--- src/rtl/regfile_pkg.sv ---
// regfile_pkg: shared index/word types and constants for the multiport register file.
package regfile_pkg;
   localparam int DATA_W_DEF = 32;
   localparam int ADDR_W_DEF = 5;
   localparam int ZERO_IDX = 0;
   localparam int MAX_RD_PORTS = 4;
   typedef logic [ADDR_W_DEF-1:0] reg_idx_t;
   typedef logic [DATA_W_DEF-1:0] reg_word_t;
endpackage

--- src/rtl/regfile_scoreboard.sv ---
// regfile_scoreboard: per-register busy bits with issue/writeback priority and a registered busy count.
module regfile_scoreboard
   import regfile_pkg::*;
#(
   parameter int ADDR_W = 5,
   parameter int ZERO_REG = 1
) (
   input  logic                   clk,
   input  logic                   rst_n,
   input  logic                   issue_en,
   input  logic [ADDR_W-1:0]      issue_addr,
   input  logic                   wr_en,
   input  logic [ADDR_W-1:0]      wr_addr,
   output logic [2**ADDR_W-1:0]   busy,
   output logic [ADDR_W:0]        busy_cnt
);
   localparam int DEPTH = 2**ADDR_W;
   logic [DEPTH-1:0] busy_nxt;
   logic [ADDR_W:0]  cnt_nxt;
   // issue is applied after the writeback clear so a new reservation wins a collision
   always_comb begin
      busy_nxt = busy;
      if (wr_en) busy_nxt[wr_addr] = 1'b0;
      if (issue_en) busy_nxt[issue_addr] = 1'b1;
      if (ZERO_REG != 0) busy_nxt[ZERO_IDX] = 1'b0;
      cnt_nxt = '0;
      for (int i = 0; i < DEPTH; i++) cnt_nxt = cnt_nxt + (ADDR_W+1)'(busy_nxt[i]);
   end
   always_ff @(posedge clk or negedge rst_n) begin
      if (!rst_n) begin
         busy <= '0;
         busy_cnt <= '0;
      end else begin
         busy <= busy_nxt;
         busy_cnt <= cnt_nxt;
      end
   end
endmodule

--- src/rtl/regfile_multiport.sv ---
// regfile_multiport: clocked register file with NUM_RD async read ports, one write port and busy scoreboard.
// Define REGFILE_BYPASS_EN to forward the write port onto matching read ports in the same cycle.
module regfile_multiport
   import regfile_pkg::*;
#(
   parameter int DATA_W = 32,
   parameter int ADDR_W = 5,
   parameter int NUM_RD = 2,
   parameter int ZERO_REG = 1
) (
   input  logic                           clk,
   input  logic                           rst_n,
   input  logic [NUM_RD-1:0][ADDR_W-1:0]  rd_addr,
   output logic [NUM_RD-1:0][DATA_W-1:0]  rd_data,
   output logic [NUM_RD-1:0]              rd_busy,
   input  logic                           wr_en,
   input  logic [ADDR_W-1:0]              wr_addr,
   input  logic [DATA_W-1:0]              wr_data,
   input  logic                           issue_en,
   input  logic [ADDR_W-1:0]              issue_addr,
   output logic [ADDR_W:0]                busy_cnt
);
   localparam int DEPTH = 2**ADDR_W;
   logic [DATA_W-1:0] mem [DEPTH];
   logic [DEPTH-1:0]  busy;
   logic              wr_ok;
   assign wr_ok = wr_en && !(ZERO_REG != 0 && wr_addr == ADDR_W'(ZERO_IDX));
   always_ff @(posedge clk or negedge rst_n) begin
      if (!rst_n) begin
         for (int i = 0; i < DEPTH; i++) mem[i] <= '0;
      end else if (wr_ok) begin
         mem[wr_addr] <= wr_data;
      end
   end
   regfile_scoreboard #(.ADDR_W(ADDR_W), .ZERO_REG(ZERO_REG)) u_sb (
      .clk(clk), .rst_n(rst_n), .issue_en(issue_en), .issue_addr(issue_addr),
      .wr_en(wr_en), .wr_addr(wr_addr), .busy(busy), .busy_cnt(busy_cnt)
   );
   for (genvar g = 0; g < NUM_RD; g++) begin : g_rd
      logic zr;
      assign zr = ZERO_REG != 0 && rd_addr[g] == ADDR_W'(ZERO_IDX);
`ifdef REGFILE_BYPASS_EN
      logic fwd;
      // forwarding is held off during reset so reads stay 0 while rst_n is low
      assign fwd = rst_n && wr_en && rd_addr[g] == wr_addr && !zr;
      assign rd_data[g] = zr ? '0 : fwd ? wr_data : mem[rd_addr[g]];
      assign rd_busy[g] = zr || (fwd && !(issue_en && issue_addr == wr_addr)) ? 1'b0 : busy[rd_addr[g]];
`else
      assign rd_data[g] = zr ? '0 : mem[rd_addr[g]];
      assign rd_busy[g] = zr ? 1'b0 : busy[rd_addr[g]];
`endif
   end
endmodule

--- config.mk ---
export PLATFORM = asap7
export DESIGN_NAME = regfile_multiport
export DESIGN_NICKNAME = d
export VERILOG_FILES = /design/src/rtl/regfile_pkg.sv /design/src/rtl/regfile_scoreboard.sv /design/src/rtl/regfile_multiport.sv
export SDC_FILE = /design/constraint.sdc
export NUM_CORES = 2
export LEC_CHECK = 0
export BUFFER_PORTS_ARGS = -buffer_cell BUFx2_ASAP7_75t_R
export CORE_UTILIZATION = 52
export CORNER = WC
export CTS_BUF_LIST = BUFx4_ASAP7_75t_R BUFx8_ASAP7_75t_R
export DETAILED_ROUTE_END_ITERATION = 8
export GPL_TIMING_DRIVEN = 0
export MAX_ROUTING_LAYER = M5
export PLACE_DENSITY = 0.72
export SLEW_MARGIN = 15
export SYNTH_ARGS = -nofsm -noshare
export SYNTH_HDL_FRONTEND = slang
export SYNTH_SLANG_ARGS = --single-unit
--- constraint.sdc ---
# times in ps, capacitances in fF
create_clock -name clk -period 2720 [get_ports clk]
set_input_delay 136 -clock clk [delete_from_list [all_inputs] [get_ports clk]]
set_output_delay 136 -clock clk [all_outputs]
set_load 0.5 [all_outputs]
### Word-level counts from Yosys, hierarchy flattened

Cells that the tools add are included.

| operators by class | value |
|---|---|
| bitwise logic cells | 6 |
| reduce and logical (&&, ||, !) cells | 8 |
| order comparisons | 10 |
| $add $sub $neg | 30 |
| muxes and demuxes | 23 |

Operator list:

| kind | count |
|---|---|
| $bwmux W1024 | 1 |
| $bmux W32 S5 | 2 |
| $mux W32 | 9 |
| $add A6 B1 Y6 | 29 |
| $demux W32 S5 | 1 |
| $and A32 B32 Y32 | 1 |
| $not A32 Y32 | 1 |
| $or A32 B32 Y32 | 1 |
| $lt A5 B6 Y1 const B | 4 |
| $ge A6 B6 Y1 const B | 3 |
| $not A5 Y6 | 3 |
| $logic_not A5 Y1 | 3 |
| $bmux W1 S5 | 2 |
| $demux W1 S5 | 2 |
| $ge A5 B1 Y1 const B | 2 |
| $lt A6 B1 Y1 const B | 1 |
| $mux W1 | 6 |
| $logic_and A1 B1 Y1 | 4 |
| $add A1 B1 Y2 | 1 |
| $logic_not A1 Y1 | 1 |

| word-level totals | value |
|---|---|
| bits in registers | 1061 |
| input bits | 56 |

### Logic depth before layout (Yosys ltp)

| depth | value |
|---|---|
| word-level depth | 39 |
| depth in mapped cells | 24 |
| mapped depth without buffers | 22 |

### Hierarchy

A second synthesis with hierarchy kept.

| second synthesis, totals | value |
|---|---|
| cells, all modules | 7374 |
| area, all modules | 951.651 µm² |

Modules (own cells, without submodules):

| module | cells an instance | instances | area an instance (µm²) |
|---|---|---|---|
| regfile_multiport | 7105 | 1 | 916.615 |
| regfile_scoreboard | 269 | 1 | 35.036 |

### Worst setup path after synthesis

No wires, ideal clock.

| timing path | value |
|---|---|
| kind | in2reg |
| start | input wr_addr[4] |
| end | register u_sb.busy_cnt[2] |
| data arrival time | 1195.4 ps |
| slack | 1488.6 ps |
| stages on the path | 23 |
| buffers on the path | 3 |
| path through | BUFx2 NOR2x1 AND3x1 BUFx2 BUFx2 OAI22x1 FAx1 XNOR2x2 FAx1 INVx1 FAx1 INVx1 FAx1 INVx1 FAx1 INVx1 FAx1 INVx1 AND2x2 FAx1 INVx1 FAx1 INVx1 |

| between the ends | value |
|---|---|
| elaborated cells between the ends (all ways) | 40 |
| those cells by class | add/sub (30); order compare (2); mux (4); bitwise (3); reduce/logical (1) |

RTL lines:

| what | RTL line | RTL |
|---|---|---|
| start: declaration | regfile_multiport.sv:17 | `input logic [ADDR_W-1:0] wr_addr,` |
| $lt A5 B6 Y1 (not written as such) / $ge A5 B1 Y1 (equally long branches) | regfile_scoreboard.sv:23 | `if (wr_en) busy_nxt[wr_addr] = 1'b0;` |
| $logic_and A1 B1 Y1 (not written as such) | regfile_scoreboard.sv:23 |  |
| $mux W1 (not written as such) | regfile_scoreboard.sv:23 |  |
| $demux W1 S5 (*) | regfile_scoreboard.sv:23 |  |
| $not A32 Y32 (no source line) (*) | n/a |  |
| $and A32 B32 Y32 (no source line) (*) | n/a |  |
| $mux W32 (*) | regfile_scoreboard.sv:23 |  |
| $or A32 B32 Y32 (no source line) | n/a |  |
| $mux W32 (*) | regfile_scoreboard.sv:24 | `if (issue_en) busy_nxt[issue_addr] = 1'b1;` |
| named net u_sb.busy_nxt[3] | regfile_scoreboard.sv:18 | `logic [DEPTH-1:0] busy_nxt;` |
| $add A6 B1 Y6 (*) (29 in a row) | regfile_scoreboard.sv:27 | `for (int i = 0; i < DEPTH; i++) cnt_nxt = cnt_nxt + (ADDR_W+1)'(busy_nxt[i]);` |
| named net u_sb.cnt_nxt[2] | regfile_scoreboard.sv:19 | `logic [ADDR_W:0] cnt_nxt;` |
| end signal: assignment | regfile_scoreboard.sv:35 | `busy_cnt <= cnt_nxt;` |
| end: declaration | regfile_scoreboard.sv:15 | `output logic [ADDR_W:0] busy_cnt` |

Mark *: on every way through the listed nets, which the timed path passes. The rest lies on a longest branch.
A chain may end at the register's enable or synchronous reset.

### Worst setup path after layout

| timing path | value |
|---|---|
| start | input wr_addr[1] |
| end | register u_sb.busy_cnt[2] |

| between the ends | value |
|---|---|
| elaborated cells between the ends (all ways) | 40 |
| those cells by class | add/sub (30); order compare (2); mux (4); bitwise (3); reduce/logical (1) |

RTL lines:

| what | RTL line |
|---|---|
| $lt A5 B6 Y1 (not written as such) / $ge A5 B1 Y1 (equally long branches) | regfile_scoreboard.sv:23 |
| $logic_and A1 B1 Y1 (not written as such) | regfile_scoreboard.sv:23 |
| $mux W1 (not written as such) | regfile_scoreboard.sv:23 |
| $demux W1 S5 (*) | regfile_scoreboard.sv:23 |
| $not A32 Y32 (no source line) (*) | n/a |
| $and A32 B32 Y32 (no source line) (*) | n/a |
| $mux W32 (*) | regfile_scoreboard.sv:23 |
| $or A32 B32 Y32 (no source line) | n/a |
| $mux W32 (*) | regfile_scoreboard.sv:24 |
| named net u_sb.busy_nxt[29] | regfile_scoreboard.sv:18 |
| $add A6 B1 Y6 (*) (3 in a row) | regfile_scoreboard.sv:27 |
| named net u_sb.cnt_nxt[2] | regfile_scoreboard.sv:19 |

Marks and branches as above.

==> results.md <==
* Status: finished clean
* Reg-to-reg slack, setup at 1662 ps
* Worst hold path class: in -> reg
* Starting Density at 0.524
* Via density at 9.58
* Antenna cell count at 0
* Dpl hpwl at 30300 um
* Vias in the first global route at 68500
* Total of max-cap violations at 0
* Crit-path most repeated cell: INVx1
* Synth Cell Area at 948 um^2
* Cell variety after synth at 35
* FFs w/ async S/R, synth at 1.00
* Worst setup endpoint: u_sb.busy_cnt[2]
* H-tree depth at 4
* Count of final hold-check violations at 0
* Startpoint types: input pin
* Avg Inst Size Synth at 0.131 um^2
* Fraction of layout cells with a size suffix above 1 at 0.271
* Global-route wire length before repair at 53200 um
* Clock Skews at 10.5 ps
* Via count at 86800
* Worst R2R Start: u_sb.busy[3]
* Worst path slowest cell: FAx1
* Largest stage delay, worst path at 99 ps
* Final WS setup at 1440 ps
* IO Port Bufs at 117
* Commonest cells in the netlist: AO21x1 (1275), DFFASRHQNx1 (1028), NOR2x1 (1013), NAND2x1 (774), OA211x2 (755)
* Reg2reg end: u_sb.busy_cnt[2]
* R2R depth at 18
* Final layout net count at 8650
* GRT Util Overall at 0.303
* Number of CTS-inserted buffers at 138
* Worst path bufs/invs at 12
* Inst Count DP at 8821
* Synth Register Bits at 1028
* Initial DRC count at 3396
* CP Max Fanout at 10
* Worst Setup SP: wr_addr[1]
* Minimum clock period at 1280 ps
* Crit-path cells: BUFx2 -> INVx1 -> AND3x1 -> AND4x1 -> BUFx2 -> BUFx2 -> OAI22x1 -> FAx1 -> INVx1 -> FAx1 -> INVx1 -> FAx1 -> INVx1 -> FAx1 -> INVx1 -> FAx1 -> INVx1 -> FAx1 -> INVx1 -> AND2x2 -> FAx1 -> INVx1 -> FAx1 -> INVx1
* TritonCTS clock tree: built
* Delay-heaviest family, CP: adder cells
* Slew Viols, Final at 0
* Pre-CTS WS at 1293 ps
* Die W at 44.7 um
* WP data arrival at 1407 ps
* RSZ-0062 raised after global routing: no
* Clock Tree Buf Depth at 3
* Root Buffer: BUFx8
* Post-synth top area cell: DFFASRHQNx1
* Post-CTS Setup Bufs at 0
* Post-route cell area at 1060 um^2
* Period Utilization, post-route at 0.470
* GR Overflow Total at 0
* Area share of the leading cell type in the synthesized netlist at 0.411
* Rows at 157
* Initial DRT Pass Iterations at 8
* Clock slew at reported path FFs at 21 ps
* Relative slew slack at 0.351
* CTS sink cnt at 1028
* Actual slew at the worst max-slew pin at 208 ps
* P_leak at 9180 nW
* Die H at 44.7 um
* Count leader, synth: AO21x1
* Wirelength per Cell at 4.46 um
* Clk Latency, worst-skew pair at 167 ps
* IO Count at 128
* Final std cells w/o fill at 9060
* Pin count of the biggest net entering global routing at 66
* Final setup vio count at 0
* Top cells by area, synth: DFFASRHQNx1 (41%), AO21x1 (12%), NOR2x1 (9.3%)
* Gpl congestion at 0.829
* FF+latch area at 390 um^2
* Core box area at 1810 um^2
* Ys flop type: DFFASRHQNx1
* Area of placed instances at 1020 um^2
* Crit. path cell count at 24
* DIE AREA at 2000 um^2
* Critical Path End Type: register
* Setup CP Type: in -> reg
* Register area share after synthesis at 0.411
* Fill count at 9757
* Area growth from synthesis to layout at 11.6%
* DRC viols at 0
* FMAX at 0.781 GHz
* Hold_ws at 13.2 ps
* Cell area power density at 1340 nW/um^2
* Gate Count Post-Synth at 7265
* Total wire length at 40400 um
* CP Data Required Time at 2847 ps
* Routed Antenna Nets at 0
* Area of the multi-input gates at 476 um^2
* Worst vdd ir at 2.14 mV
* Yosys warns at 1
## layout make-up
class / count / share of cell area
inverters: 565 / 0.0234
plain buffers: 763 / 0.0543
repair buffers: 137 / 0.0161
clock inverters: 22 / 0.00141
clock buffers: 216 / 0.0331
multi-input cells: 4907 / 0.450
flip-flops and latches: 1028 / 0.368
tie cells: 1029 / 0.0425
well taps: 393 / 0.0108
## registers in the layout (all words and copies together), names as in the netlist
signal / flops
mem: 992
u_sb.busy: 31
u_sb.busy_cnt: 5
## metal layers
layer | up-vias | global-route usage | wire (um)
M6 | 0 | - | 0
M5 | 0 | 0.0632 | 1980
M7 | - | - | 0
M4 | 1879 | 0.134 | 9420
M3 | 12000 | 0.465 | 18900
M1 | 26200 | - | -
M2 | 46700 | 0.484 | 10100
## how the worst min path moves through the flow
| stage | depth (start not counted) | slack, ps | from | endpoint |
|---|---|---|---|---|
| floorplan | 1 | 89 | u_sb.busy[10] | u_sb.busy[10] |
| global placement | 1 | 92 | u_sb.busy[18] | u_sb.busy[18] |
| detailed placement | 1 | 93 | u_sb.busy[18] | u_sb.busy[18] |
| CTS | 2 | 2 | wr_data[4] | mem[932] |
| global route | 2 | 2 | wr_data[4] | mem[932] |
| finish | 2 | 13 | wr_data[28] | mem[956] |
## through the flow
step	power, mW	setup TNS, ps	utilization
2_1_floorplan	0.967	0	-
4_1_cts	1.39	0	0.585
6_report	1.41	0	0.585
3_3_place_gp	1.08	-793925	0.560
5_1_grt	1.44	0	0.585
3_5_place_dp	1.07	0	0.565
## layout by cell type (no fill, tap or decap), drive strengths merged
cell | netlist | routed
AO21 | 1275 | 1275
BUF | 763 | 1116
DFFASRHQN | 1028 | 1028
TIEHI | 1 | 1028
NOR2 | 1013 | 1013
NAND2 | 774 | 774
OA211 | 755 | 755
INV | 565 | 587
OR3 | 272 | 272
AND2 | 190 | 190
OA21 | 156 | 156
OR2 | 73 | 73
AO221 | 69 | 69
AOI211 | 65 | 65
AO32 | 56 | 56
AND3 | 54 | 54
OAI22 | 31 | 31
AOI221 | 31 | 31
OA33 | 26 | 26
FA | 25 | 25
AOI21 | 10 | 10
OAI21 | 10 | 10
AND4 | 7 | 7
AOI22 | 4 | 4
XNOR2 | 3 | 3
OR4 | 3 | 3
XOR2 | 2 | 2
AO22 | 2 | 2
OA22 | 1 | 1
TIELO | 1 | 1
## cell families after synthesis
group / Yosys count / synth area share
and+or+nand+nor: 2386 / 0.220
xor gates and xnor gates: 5 / 0.000846
DFF: 1028 / 0.411
adders and majority gates: 25 / 0.00538
other: 2 / 0.0000923
buffers and inverters: 1328 / 0.0867
AOI/OAI and AO/OA: 2491 / 0.276
## power breakdown
| group | switching (mW) | internal, mW | leakage (nW) | total [mW] |
|---|---|---|---|---|
| logic | 0.260 | 0.269 | 5850 | 0.535 |
| clock network | 0.138 | 0.194 | 671 | 0.333 |
| registers | 0.0974 | 0.447 | 2660 | 0.547 |
| total | 0.496 | 0.909 | 9180 | 1.41 |
## what timing repair did
action | CTS | global route
endpoints found under the setup margin | 0 | 0
hold endpoints to repair | 43 | 0
gates resized for setup | 0 | 0
hold buffers | 1 | 0
Note: power is estimated with default switching activity, not from simulation.
